==> src/rtl/dds_seq_pkg.sv <==
// Shared definitions for the DDS frequency-hop sequencer.
//   - default sizing for the hop table and counters
//   - sequencer state encoding
package dds_seq_pkg;

  localparam int unsigned DEPTH_DEF         = 8;
  localparam int unsigned SETTLE_CYCLES_DEF = 16;
  localparam int unsigned PINC_W_DEF        = 32;
  localparam int unsigned DWELL_W_DEF       = 24;

  typedef enum logic [2:0] {
    StIdle,
    StLoad,
    StCfg,
    StSettle,
    StDwell,
    StDone
  } seq_state_e;

endpackage

==> src/rtl/dds_hop_table.sv <==
// Hop table: DEPTH entries of {pinc1, pinc2, dwell}.
// Ports:
//   GCLK, reset          clock, async active-low reset (clears every entry)
//   we, waddr            write strobe and address
//   pinc1, pinc2, dwell  write data
//   re, raddr            read enable and address; data is registered
//   rd_pinc1/2, rd_dwell registered read data, held until the next read
module dds_hop_table #(
  parameter int unsigned DEPTH   = 8,
  parameter int unsigned PINC_W  = 32,
  parameter int unsigned DWELL_W = 24
) (
  input  logic                     GCLK,
  input  logic                     reset,
  input  logic                     we,
  input  logic [$clog2(DEPTH)-1:0] waddr,
  input  logic [PINC_W-1:0]        pinc1,
  input  logic [PINC_W-1:0]        pinc2,
  input  logic [DWELL_W-1:0]       dwell,
  input  logic                     re,
  input  logic [$clog2(DEPTH)-1:0] raddr,
  output logic [PINC_W-1:0]        rd_pinc1,
  output logic [PINC_W-1:0]        rd_pinc2,
  output logic [DWELL_W-1:0]       rd_dwell
);

  localparam int unsigned EntW = 2 * PINC_W + DWELL_W;

  logic [EntW-1:0] mem_q [DEPTH];
  logic [EntW-1:0] rd_q;

  always_ff @(posedge GCLK or negedge reset) begin
    if (!reset) begin
      for (int unsigned i = 0; i < DEPTH; i++) begin
        mem_q[i] <= '0;
      end
    end else if (we) begin
      mem_q[waddr] <= {pinc1, pinc2, dwell};
    end
  end

  // Read register captures the pre-write contents when read and write collide.
  always_ff @(posedge GCLK or negedge reset) begin
    if (!reset) begin
      rd_q <= '0;
    end else if (re) begin
      rd_q <= mem_q[raddr];
    end
  end

  assign {rd_pinc1, rd_pinc2, rd_dwell} = rd_q;

endmodule

==> src/rtl/dds_hop_sequencer.sv <==
// Frequency-hop sequencer for a dual-DDS source. Steps through hop-table entries:
// load entry, push both phase increments over AXI-stream style config channels,
// flush the DDS pipeline, then enable the combiner for the entry's dwell time.
// Ports:
//   GCLK, reset                     clock, async active-low reset
//   tbl_we/addr/pinc1/pinc2/dwell   hop-table write port (accepted in any state)
//   num_entries, loop_en            sequence length (sampled on start) and wrap mode
//   start, abort                    run request / stop request
//   cfg{1,2}_tdata/tvalid/tready    DDS phase-config channels
//   dds_valid                       combined DDS output valid
//   MODULE_ENA                      combiner enable (high only while dwelling)
//   busy, done, cur_idx             status
module dds_hop_sequencer
  import dds_seq_pkg::*;
#(
  parameter int unsigned DEPTH         = DEPTH_DEF,
  parameter int unsigned SETTLE_CYCLES = SETTLE_CYCLES_DEF,
  parameter int unsigned PINC_W        = PINC_W_DEF,
  parameter int unsigned DWELL_W       = DWELL_W_DEF
) (
  input  logic                     GCLK,
  input  logic                     reset,
  input  logic                     tbl_we,
  input  logic [$clog2(DEPTH)-1:0] tbl_addr,
  input  logic [PINC_W-1:0]        tbl_pinc1,
  input  logic [PINC_W-1:0]        tbl_pinc2,
  input  logic [DWELL_W-1:0]       tbl_dwell,
  input  logic [$clog2(DEPTH):0]   num_entries,
  input  logic                     loop_en,
  input  logic                     start,
  input  logic                     abort,
  output logic [PINC_W-1:0]        cfg1_tdata,
  output logic                     cfg1_tvalid,
  input  logic                     cfg1_tready,
  output logic [PINC_W-1:0]        cfg2_tdata,
  output logic                     cfg2_tvalid,
  input  logic                     cfg2_tready,
  input  logic                     dds_valid,
  output logic                     MODULE_ENA,
  output logic                     busy,
  output logic                     done,
  output logic [$clog2(DEPTH)-1:0] cur_idx
);

  localparam int unsigned IdxW    = $clog2(DEPTH);
  localparam int unsigned SetW    = (SETTLE_CYCLES > 0) ? $clog2(SETTLE_CYCLES + 1) : 1;
  localparam logic [IdxW:0] MaxEntries = (IdxW + 1)'(DEPTH);

  seq_state_e          state_q, state_d;
  logic [IdxW-1:0]     cur_idx_q, cur_idx_d;
  logic [IdxW-1:0]     last_idx_q, last_idx_d;
  logic                tvalid1_q, tvalid1_d;
  logic                tvalid2_q, tvalid2_d;
  logic                abort_pend_q, abort_pend_d;
  logic [SetW-1:0]     settle_q, settle_d;
  logic [DWELL_W-1:0]  dwell_q, dwell_d;
  logic                rd_en;
  logic [DWELL_W-1:0]  rd_dwell;

  dds_hop_table #(
    .DEPTH   (DEPTH),
    .PINC_W  (PINC_W),
    .DWELL_W (DWELL_W)
  ) u_table (
    .GCLK     (GCLK),
    .reset    (reset),
    .we       (tbl_we),
    .waddr    (tbl_addr),
    .pinc1    (tbl_pinc1),
    .pinc2    (tbl_pinc2),
    .dwell    (tbl_dwell),
    .re       (rd_en),
    .raddr    (cur_idx_q),
    .rd_pinc1 (cfg1_tdata),
    .rd_pinc2 (cfg2_tdata),
    .rd_dwell (rd_dwell)
  );

  always_ff @(posedge GCLK or negedge reset) begin
    if (!reset) begin
      state_q      <= StIdle;
      cur_idx_q    <= '0;
      last_idx_q   <= '0;
      tvalid1_q    <= 1'b0;
      tvalid2_q    <= 1'b0;
      abort_pend_q <= 1'b0;
      settle_q     <= '0;
      dwell_q      <= '0;
    end else begin
      state_q      <= state_d;
      cur_idx_q    <= cur_idx_d;
      last_idx_q   <= last_idx_d;
      tvalid1_q    <= tvalid1_d;
      tvalid2_q    <= tvalid2_d;
      abort_pend_q <= abort_pend_d;
      settle_q     <= settle_d;
      dwell_q      <= dwell_d;
    end
  end

  always_comb begin
    state_d      = state_q;
    cur_idx_d    = cur_idx_q;
    last_idx_d   = last_idx_q;
    tvalid1_d    = tvalid1_q;
    tvalid2_d    = tvalid2_q;
    abort_pend_d = abort_pend_q;
    settle_d     = settle_q;
    dwell_d      = dwell_q;
    rd_en        = 1'b0;

    unique case (state_q)
      StIdle: begin
        if (start && !abort && (num_entries != '0) && (num_entries <= MaxEntries)) begin
          last_idx_d = IdxW'(num_entries - 1'b1);
          cur_idx_d  = '0;
          state_d    = StLoad;
        end
      end
      StLoad: begin
        if (abort) begin
          state_d = StIdle;
        end else begin
          rd_en        = 1'b1;
          tvalid1_d    = 1'b1;
          tvalid2_d    = 1'b1;
          abort_pend_d = 1'b0;
          state_d      = StCfg;
        end
      end
      StCfg: begin
        // Each channel retires independently; abort only takes effect once both have.
        if (cfg1_tready) tvalid1_d = 1'b0;
        if (cfg2_tready) tvalid2_d = 1'b0;
        if (abort) abort_pend_d = 1'b1;
        if (!tvalid1_d && !tvalid2_d) begin
          state_d      = (abort || abort_pend_q) ? StIdle : StSettle;
          settle_d     = SetW'(SETTLE_CYCLES);
          abort_pend_d = 1'b0;
        end
      end
      StSettle: begin
        if (abort) begin
          state_d = StIdle;
        end else if (settle_q != '0) begin
          settle_d = settle_q - 1'b1;
        end else if (dds_valid) begin
          dwell_d = (rd_dwell == '0) ? DWELL_W'(1) : rd_dwell;
          state_d = StDwell;
        end
      end
      StDwell: begin
        if (abort) begin
          state_d = StIdle;
        end else begin
          if (dwell_q != '0) dwell_d = dwell_q - 1'b1;
          if (dwell_q <= DWELL_W'(1)) begin
            if (cur_idx_q != last_idx_q) begin
              cur_idx_d = cur_idx_q + 1'b1;
              state_d   = StLoad;
            end else if (loop_en) begin
              cur_idx_d = '0;
              state_d   = StLoad;
            end else begin
              state_d = StDone;
            end
          end
        end
      end
      StDone: begin
        state_d = StIdle;
      end
      default: begin
        state_d = StIdle;
      end
    endcase
  end

  assign cfg1_tvalid = tvalid1_q;
  assign cfg2_tvalid = tvalid2_q;
  assign MODULE_ENA  = (state_q == StDwell);
  assign busy        = (state_q != StIdle);
  assign done        = (state_q == StDone);
  assign cur_idx     = cur_idx_q;

endmodule

==> config.mk <==
export PLATFORM = ihp-sg13g2
export DESIGN_NAME = dds_hop_sequencer
export DESIGN_NICKNAME = d
export VERILOG_FILES = /design/src/rtl/dds_seq_pkg.sv /design/src/rtl/dds_hop_table.sv /design/src/rtl/dds_hop_sequencer.sv
export SDC_FILE = /design/constraint.sdc
export NUM_CORES = 1
export LEC_CHECK = 0
export BUFFER_PORTS_ARGS = -buffer_cell sg13g2_buf_2
export CORE_MARGIN = 22
export CORE_UTILIZATION = 60
export CTS_CLUSTER_DIAMETER = 200
export DETAILED_ROUTE_END_ITERATION = 8
export HOLD_SLACK_MARGIN = 0.06
export PLACE_DENSITY = 0.81
export REMOVE_ABC_BUFFERS = 1
export SLEW_MARGIN = 40
export SYNTH_ARGS = -nofsm -noshare
export SYNTH_HDL_FRONTEND = slang
export SYNTH_SLANG_ARGS = --single-unit
==> constraint.sdc <==
create_clock -name GCLK -period 4.4 [get_ports GCLK]
set_clock_uncertainty 0.1 [all_clocks]
set_input_delay 0 -clock GCLK [delete_from_list [all_inputs] [get_ports GCLK]]
set_output_delay 0 -clock GCLK [all_outputs]
set_load 0.02 [all_outputs]
======== Word level (Yosys, flattened, before mapping) ========
Index checks and enable logic that the tools add are counted.
Widths: inputs -> output; s select.
storage, ports and cells
  input port bits ......................... 104
  output and inout port bits .............. 72
  flip-flop bits (word level) ............. 833
operators by class
  eq/ne operators ......................... 21
  reductions and logical operators ........ 26
  bitwise logic cells ..................... 2
  order comparisons ....................... 5
  add/sub/neg operators ................... 4
  multiplexer cells ....................... 48
operators by type and width
  operator               count
  $bwmux 704             1
  $bmux 88 s3            1
  $demux 88 s3           1
  $mux 88                3
  $mux 24                6
  $pmux 24 s2            1
  $mux 3                 14
  $le 24x1->1 const B    1
  $logic_not 24->1       1
  $reduce_bool 24->1     1
  $sub 24x1->24 const B  1
  $ne 2x2->1 const B     8
  $mux 5                 3
  $pmux 3 s5             1
  $mux 1                 10
  $pmux 5 s2             1
  $reduce_and 5->1       2
  $ne 3x3->1 const B     3
  $ge 4x4->1 const B     2
  $not 3->4              2
  $reduce_bool 2->1      4
  $eq 3x2->1 const B     2
  $eq 3x3->1 const B     2
  $ne 3x2->1 const B     2
  other kinds (22)       33

======== Longest topological paths before layout ========
Gate-level depths: netlist of run 1.
  depth in word-level cells ............... 6
  depth in mapped cells ................... 11
  mapped depth without buffers ............ 6

======== Modules after synthesis ========
A second synthesis of run 1 with hierarchy kept.
second synthesis, totals
  cells, all modules ...................... 2633
  area, all modules ....................... 71900.4 sq um
modules (own cells, without submodules)
  module             area each (sq um)  times used  cells each  sequential area each (sq um)
  dds_hop_table      66755.4            1           2276        38799.1
  dds_hop_sequencer  5145.0             1           357         2008.5

======== Worst setup path after synthesis of run 1 ========
OpenSTA, ideal clock, no wires.
  path type ............................... register to register
  from .................................... register dwell_q[1]
  to ...................................... register dwell_q[14]
  path buffers ............................ 6
  cell stages (with the launch flop) ...... 12
  arrival time ............................ 1.186 ns
  data required time ...................... 4.171 ns
  slack ................................... 2.985 ns
  cell sequence ........................... dfrbpq_1 buf_4 or4_1 buf_4 nor3_1 buf_4 and3_2 buf_8 nor2_2 buf_8 buf_16 a22oi_1
between the ends
  longest elaborated chain between the ends .. 4
RTL lines
  item                      line                      source
  start: declaration        dds_hop_sequencer.sv:56   logic [DWELL_W-1:0] dwell_q, dwell_d;
  start signal: assignment  dds_hop_sequencer.sv:97   dwell_q <= dwell_d;
  $sub 24x1->24             dds_hop_sequencer.sv:156  if (dwell_q != '0) dwell_d = dwell_q - 1'b1;
  $mux 24                   dds_hop_sequencer.sv:156
  $mux 24                   dds_hop_sequencer.sv:153  if (abort) begin
  $pmux 24 s2               dds_hop_sequencer.sv:112  unique case (state_q)
Parallel ways exist; a longest one is shown, timed or not. The select of a mux whose other input is x is not followed.
A chain may end at the register's enable or synchronous reset.

======== Worst setup path in the final report of run 1 ========
  from .................................... input tbl_addr[1]
  to ...................................... register u_table.mem_q[628] in the netlist's numbering
between the ends
  longest elaborated chain between the ends .. 6
RTL lines
  item                                                            line                     source
  start: declaration                                              dds_hop_sequencer.sv:24  input logic [$clog2(DEPTH)-1:0] tbl_addr,
  $not 3->4 (not written as such) (*)                             dds_hop_table.sv:38      mem_q[waddr] <= {pinc1, pinc2, dwell};
  $ge 4x4->1 (not written as such) or $lt 4x1->1 (tied branches)  dds_hop_table.sv:38
  $logic_and 1x1->1 (not written as such)                         dds_hop_table.sv:38
  $mux 88 (not written as such)                                   dds_hop_table.sv:38
  $demux 88 s3 (*)                                                dds_hop_table.sv:38
  $bwmux 704 (*)                                                  dds_hop_table.sv:38
  end signal: indexed assignment                                  dds_hop_table.sv:38
  end: declaration                                                dds_hop_table.sv:29      logic [EntW-1:0] mem_q [DEPTH];
Mark *: on every way between the ends. The rest lies on a longest branch, timed or not.

==> results of run 1 <==
-- power by group through the flow --
stage | Combinational [W] | Clock, W | Sequential [W]
final | 0.00393 | 0.00646 | 0.0134
after global routing | 0.00423 | 0.00673 | 0.0136
after CTS | 0.00393 | 0.00648 | 0.0134
after detailed placement | 0.00379 | 0 | 0.0135
after global placement | 0.00368 | 0 | 0.0134
after floorplan | 0.00357 | 0 | 0.0135
-- flip-flops by register name (all words and copies together) (netlist names) --
| signal | count |
|---|---|
| settle_q | 5 |
| dwell_q | 24 |
| u_table.mem_q | 704 |
| last_idx_q | 3 |
| state_q | 3 |
| cfg2_tvalid | 1 |
| u_table.rd_q | 88 |
| cfg1_tvalid | 1 |
| cur_idx | 3 |
| abort_pend_q | 1 |
-- kinds of logic (layout without fill, tap and decap cells) --
logic type,count (synthesis),in the layout,synth area share (%)
simple gates,347,347,4.48
buf+inv,327,835,3.94
mux,883,883,28.4
xor+xnor,6,6,0.127
flops,833,833,59.3
compound gates,270,270,3.70
-- area by class of cell --
cell class / instances / area share, %
Sequential cell: 833 / 52.1
Multi-Input combinational cell: 1506 / 32.2
Timing Repair Buffer: 673 / 7.95
Clock buffer: 130 / 7.53
Inverter: 31 / 0.215
Clock inverter: 1 / 0.00695
-- metal layers --
metal | track usage, % | up-vias | routed length (um)
Metal1 | - | 11500 | -
Metal2 | 27.6 | 11500 | 68700
Metal3 | 17.8 | 434 | 56300
Metal4 | 0.0630 | 6 | 2340
Metal5 | 0 | - | 45
-- repair_timing --
action	CTS	global route
hold buffers	112	0
endpoints found under the hold margin	760	0
setup endpoints to repair	0	0
gates resized for setup	0	0
-- worst register-to-register path: stages, from the launching register on --
cell and delay [ns]:
dfrbpq_1 0.33, buf_1 0.37, buf_1 0.36, buf_1 0.39
mux4_1 0.33, and2_1 0.09, a21oi_1 0.08, o21ai_1 0.08
-- stage by stage --
stage          hold slack, ns  utilization [%]  setup TNS, ns
5_1_grt                0.0933             68.8              0
4_1_cts                0.0980             68.8              0
3_3_place_gp           0.0972             62.0              0
6_report                0.169             68.8              0
3_5_place_dp            0.117             62.0              0
2_1_floorplan         -0.0186                -        -198.16
-- path summary, 6_finish.rpt --
path                                   from                 end  slack [ns]  cells after the start
max                             tbl_addr[1]  u_table.mem_q[628]        2.12                     10
min                           tbl_pinc1[16]  u_table.mem_q[512]        0.17                      3
max reg2reg                      cur_idx[0]    u_table.rd_q[70]        2.16                      7
min reg2reg                u_table.rd_q[26]    u_table.rd_q[26]        0.18                      2
max in group asynchronous             reset  u_table.mem_q[542]        2.53                      8
min in group asynchronous             reset    u_table.rd_q[31]        0.20                      2
-- placed cells by master (no fill, tap or decap), types with 8 or more instances in the layout --
master	netlist	layout
nand4_1	11	11
dlygate4sd3_1	0	112
nand2_1	119	119
buf_16	2	130
mux4_1	176	176
a21o_1	10	10
nor3_1	13	13
mux2_1	707	707
nor4_1	8	8
buf_1	198	378
nand3_1	38	38
a22oi_1	19	19
nor2_1	18	18
buf_2	77	183
and2_1	94	94
inv_1	31	32
a21oi_1	98	98
dfrbpq_1	833	833
nand2b_1	16	16
o21ai_1	138	138
==> results.py, run 1 <==
metrics = {
    "outcome": {
        "outcome": "complete, but fails checks",
        "violations": "fanout limit",
    },
    "placed_design": {
        "io_buffers": 175,
        "placed_cell_area_um2": 70600,
        "gp_congestion": 0.512,
        "dpl.cell_count": 2931,
        "post-place-ws_ns": 2.15,
        "hpwl_mm": 91.7,
    },
    "synth": {
        "synthTopCellsByCount": "dfrbpq_1, mux2_1, buf_1",
        "yosysTopAreaCell": "dfrbpq_1",
        "synth.most_common_cell": "dfrbpq_1",
        "syn_inst": 2666,
        "synth_ff_type": "dfrbpq_1",
        "synth_area_leaders": "dfrbpq_1, mux2_1, mux4_1, buf_1, o21ai_1",
        "avgSynthCellArea_um2": 25.8,
        "synth_top_area_share_pct": 59.3,
        "synth_area_um2": 68800,
        "yosys.cell_types.count": 36,
        "ys_seq_area_share_pct": 59.3,
        "yosysWarningCount": 1,
        "ys_ff_latch": 833,
    },
    "timing": {
        "worst_slew_pin_slew_ns": 0.643,
        "slew_headroom_pct": 74.4,
        "finalWorstSetupSlack_ns": 2.12,
        "min_period_ns": 2.28,
        "setup_viol": 0,
        "period_share_pct": 51.8,
        "max_freq_ghz": 0.439,
        "rsz0062_at_grt": "no",
        "slew_violations": 0,
        "hold_viol": 0,
        "drv_fanout": 1,
    },
    "floorplanning": {
        "die_h_um": 383,
        "die_area_um2": 146000,
        "die_w_um": 383,
        "core_um2": 114000,
        "start_util_pct": 60.4,
        "rows": 89,
        "nWellTaps": 0,
        "io_pins": 176,
    },
    "run": {
        "maxCapViolations": 0,
    },
    "worst_hold_path": {
        "holdCritPathClass": "input port to flop",
    },
    "detailed_routing": {
        "drc": 0,
        "ant_nets": 0,
        "num_vias": 23400,
        "wl_per_cell_um": 40.1,
        "firstDrtPassIters": 5,
        "vias_per_cell": 7.38,
        "drt_iter0_markers": 1129,
        "routed_wl_mm": 127,
    },
    "worst_setup_path": {
        "cp.required_ns": 4.53,
        "end_kind": "flop",
        "path_class": "input port to flop",
        "critPathTopFamily": "buffers and inverters",
        "cpMaxStageDelayCell": "dlygate4sd3_1",
        "arrival_ns": 2.41,
        "cpPeakStageDelay_ns": 0.38,
        "worstPathCellList": "dlygate4sd3_1, buf_2, nor2_1, dlygate4sd3_1, nand2b_1, buf_2, buf_2, buf_1, buf_1, mux2_1",
        "worstSetupStartpointType": "input port",
        "cp_num_buf_inv": 7,
        "cpMostUsedCell": "buf_2",
        "cp_max_fo": 8,
    },
    "cells_and_area": {
        "drive_above_1_share_pct": 10.2,
        "syn2layout_area_growth_pct": 14.0,
        "fin_area_um2": 78400,
        "multi_input_area_um2": 25200,
        "fillers": 4408,
        "nets": 3271,
        "seq_area_um2": 40800,
        "final_cells": 3174,
        "diodes": 0,
    },
    "cts": {
        "tritoncts": "built",
        "cts_root_buf": "buf_16",
        "h-tree-depth": 4,
        "cts_sinks": 833,
        "clk_pin_slew_ns": 0.02,
        "clock_path_buffers": 3,
        "cts_buffers": 122,
        "clock_latency_ns": 0.36,
        "postCtsSetupRepairBufs": 0,
    },
    "pwr": {
        "p_switching_w": 0.00469,
        "p_leak_nw": 2940,
        "pwr-share-seq_pct": 56.4,
        "swShare_pct": 19.7,
        "power_frac_clock_pct": 27.1,
        "pwr-share-comb_pct": 16.5,
        "intPower_w": 0.0191,
        "finalPower_w": 0.0238,
        "max-vdd-ir-drop_mv": 4.38,
        "power_density_nw_per_um2": 304,
    },
    "global_routing": {
        "grt_max_degree": 17,
        "gr-total-overflow": 0,
        "globalRouteTotalUtil_pct": 11.1,
        "antenna_found_initial": 2,
        "grt_pass1_vias": 25300,
        "grt_pass1_wl_mm": 195,
    },
}
(Power assumes the default switching activity.)
==> run 2, diff against run 1 <==
Settings changed: CORE_UTILIZATION 60 to 54, PLACE_DENSITY 0.81 to 0.77.
Clock period 4.4 ns to 2 ns, I/O delays scaled along.
==> run 2 against run 1 <==
- the flow still finishes with violations (fanout limit)
- die area up 9.8%
- routed wire length grew 1.4%
- cell area grew 1.7%
- highest routed layer is now Metal4
==> results.py, run 2 (synthesized netlist as in run 1, its figures left out) <==
metrics = {
    "global_routing": {
        "grt_pass1_vias": 25600,
        "globalRouteTotalUtil_pct": 10.4,
        "antenna_found_initial": 0,
        "grt_max_degree": 17,
        "gr-total-overflow": 0,
        "grt_pass1_wl_mm": 198,
    },
    "placed_design": {
        "post-place-ws_ns": 0.269,
        "gp_congestion": 0.500,
        "hpwl_mm": 94.1,
        "io_buffers": 175,
    },
    "pwr": {
        "power_frac_clock_pct": 27.0,
        "p_leak_nw": 3660,
        "pwr-share-seq_pct": 55.9,
        "power_density_nw_per_um2": 661,
        "pwr-share-comb_pct": 17.0,
        "finalPower_w": 0.0527,
        "max-vdd-ir-drop_mv": 11.8,
        "intPower_w": 0.0423,
        "swShare_pct": 19.7,
        "p_switching_w": 0.0104,
    },
    "worst_setup_path": {
        "path_class": "input port to flop",
        "worstSetupStartpointType": "input port",
        "cp_max_fo": 8,
        "arrival_ns": 1.95,
        "cp.required_ns": 2.13,
        "r2r_cells": 6,
        "end_kind": "flop",
    },
    "detailed_routing": {
        "wl_metal4_mm": 2.08,
        "drc": 0,
        "metal2_length_mm": 67.4,
        "highest_layer": "Metal4",
        "ant_nets": 0,
        "firstDrtPassIters": 4,
        "routed_wl_mm": 129,
        "drt_iter0_markers": 984,
        "vias_per_cell": 7.21,
        "wl_per_cell_um": 39.7,
        "routed-wl-metal3_mm": 59.7,
        "num_vias": 23400,
    },
    "cts": {
        "clk_pin_slew_ns": 0.02,
        "tritoncts": "built",
        "cts_root_buf": "buf_16",
        "cts_buffers": 122,
        "clock_path_buffers": 3,
        "h-tree-depth": 4,
        "clock_latency_ns": 0.36,
        "ctsResizeCount": 0,
        "cts_sinks": 833,
    },
    "floorplanning": {
        "core_um2": 127000,
        "start_util_pct": 54.3,
        "die_area_um2": 161000,
        "nWellTaps": 0,
        "die_h_um": 401,
        "die_w_um": 401,
        "io_pins": 176,
        "rows": 94,
    },
    "cells_and_area": {
        "syn2layout_area_growth_pct": 15.9,
        "nets": 3348,
        "final_cell_mix": "dfrbpq_1, mux2_1, buf_1",
        "largest_register_ffs": 704,
        "layout_commonest_cell": "dfrbpq_1",
        "reg.largest.list": "u_table.mem_q x704, u_table.rd_q x88, dwell_q x24",
        "fillers": 5447,
        "diodes": 0,
        "regMostFlops": "u_table.mem_q",
        "drive_above_1_share_pct": 12.5,
    },
    "timing": {
        "slew_headroom_pct": 77.0,
        "drv_fanout": 1,
        "setup_viol": 0,
        "worst_slew_pin_slew_ns": 0.577,
        "rsz0062_at_grt": "no",
        "hold_viol": 0,
        "slew_violations": 0,
        "max_freq_ghz": 0.549,
        "period_share_pct": 91.0,
        "finalWorstSetupSlack_ns": 0.180,
        "min_period_ns": 1.82,
    },
    "run": {
        "maxCapViolations": 0,
    },
    "outcome": {
        "outcome": "complete, but fails checks",
        "violations": "fanout limit",
    },
    "worst_hold_path": {
        "holdCritPathClass": "input port to flop",
        "hold_path_depth": 3,
    },
}
[run 2: power groups by stage]
stage               Clock, W  Combinational (W)  Sequential, W
detailed placement         0            0.00867         0.0296
CTS                   0.0143            0.00900         0.0295
floorplan                  0            0.00775         0.0297
global route          0.0149            0.00968         0.0298
finish                0.0143            0.00896         0.0295
global placement           0            0.00848         0.0294
[run 2: cell type report]
class | instances | area (um^2) | area share [%]
Clock inverter | 1 | 5.44 | 0.00683
Timing Repair Buffer | 750 | 7570 | 9.49
Inverter | 31 | 169 | 0.212
Clock buffer | 130 | 5900 | 7.40
Multi-Input combinational cell | 1506 | 25200 | 31.7
Sequential cell | 833 | 40800 | 51.2
[run 2: worst paths after layout]
kind / from / to / slack, ns
min: tbl_pinc2[8] / u_table.mem_q[384] / 0.16
max reg2reg: dwell_q[0] / dwell_q[20] / 0.18
max in group asynchronous: reset / u_table.mem_q[606] / 0.80
max: tbl_addr[0] / u_table.mem_q[445] / 0.18
min reg2reg: u_table.rd_q[43] / u_table.rd_q[43] / 0.18
min in group asynchronous: reset / u_table.mem_q[423] / 0.18
[run 2: repair_timing]
item                                   4_1_cts  5_1_grt
hold buffers                               115        0
endpoints found under the hold margin      767        0
setup buffers                                0        0
[run 2: metrics by stage]
step	instances	instance area [um^2]	util, %	setup TNS [ns]	hold WS, ns
finish	3251	79700	62.9	0	0.162
detailed placement	3005	71900	56.7	0	0.0895
floorplan	2370	66200	-	-1167.00	-0.0186
global route	3251	79700	62.9	0	0.0605
CTS	3251	79700	62.9	0	0.0968
global placement	3005	71900	56.7	0	0.0854
[run 2: per-layer routing]
metal	up-vias	global-route usage, %
Metal5	-	0
Metal4	0	0.124
Metal3	347	17.5
Metal2	11500	24.7
Metal1	11600	-
[run 2: worst max-delay path, cell delays in order]
cell	delay, ns
dlygate4sd3_1	0.36
buf_2	0.10
nand2b_1	0.12
dlygate4sd3_1	0.43
nor2_1	0.12
buf_8	0.14
buf_2	0.15
buf_1	0.30
mux2_1	0.23
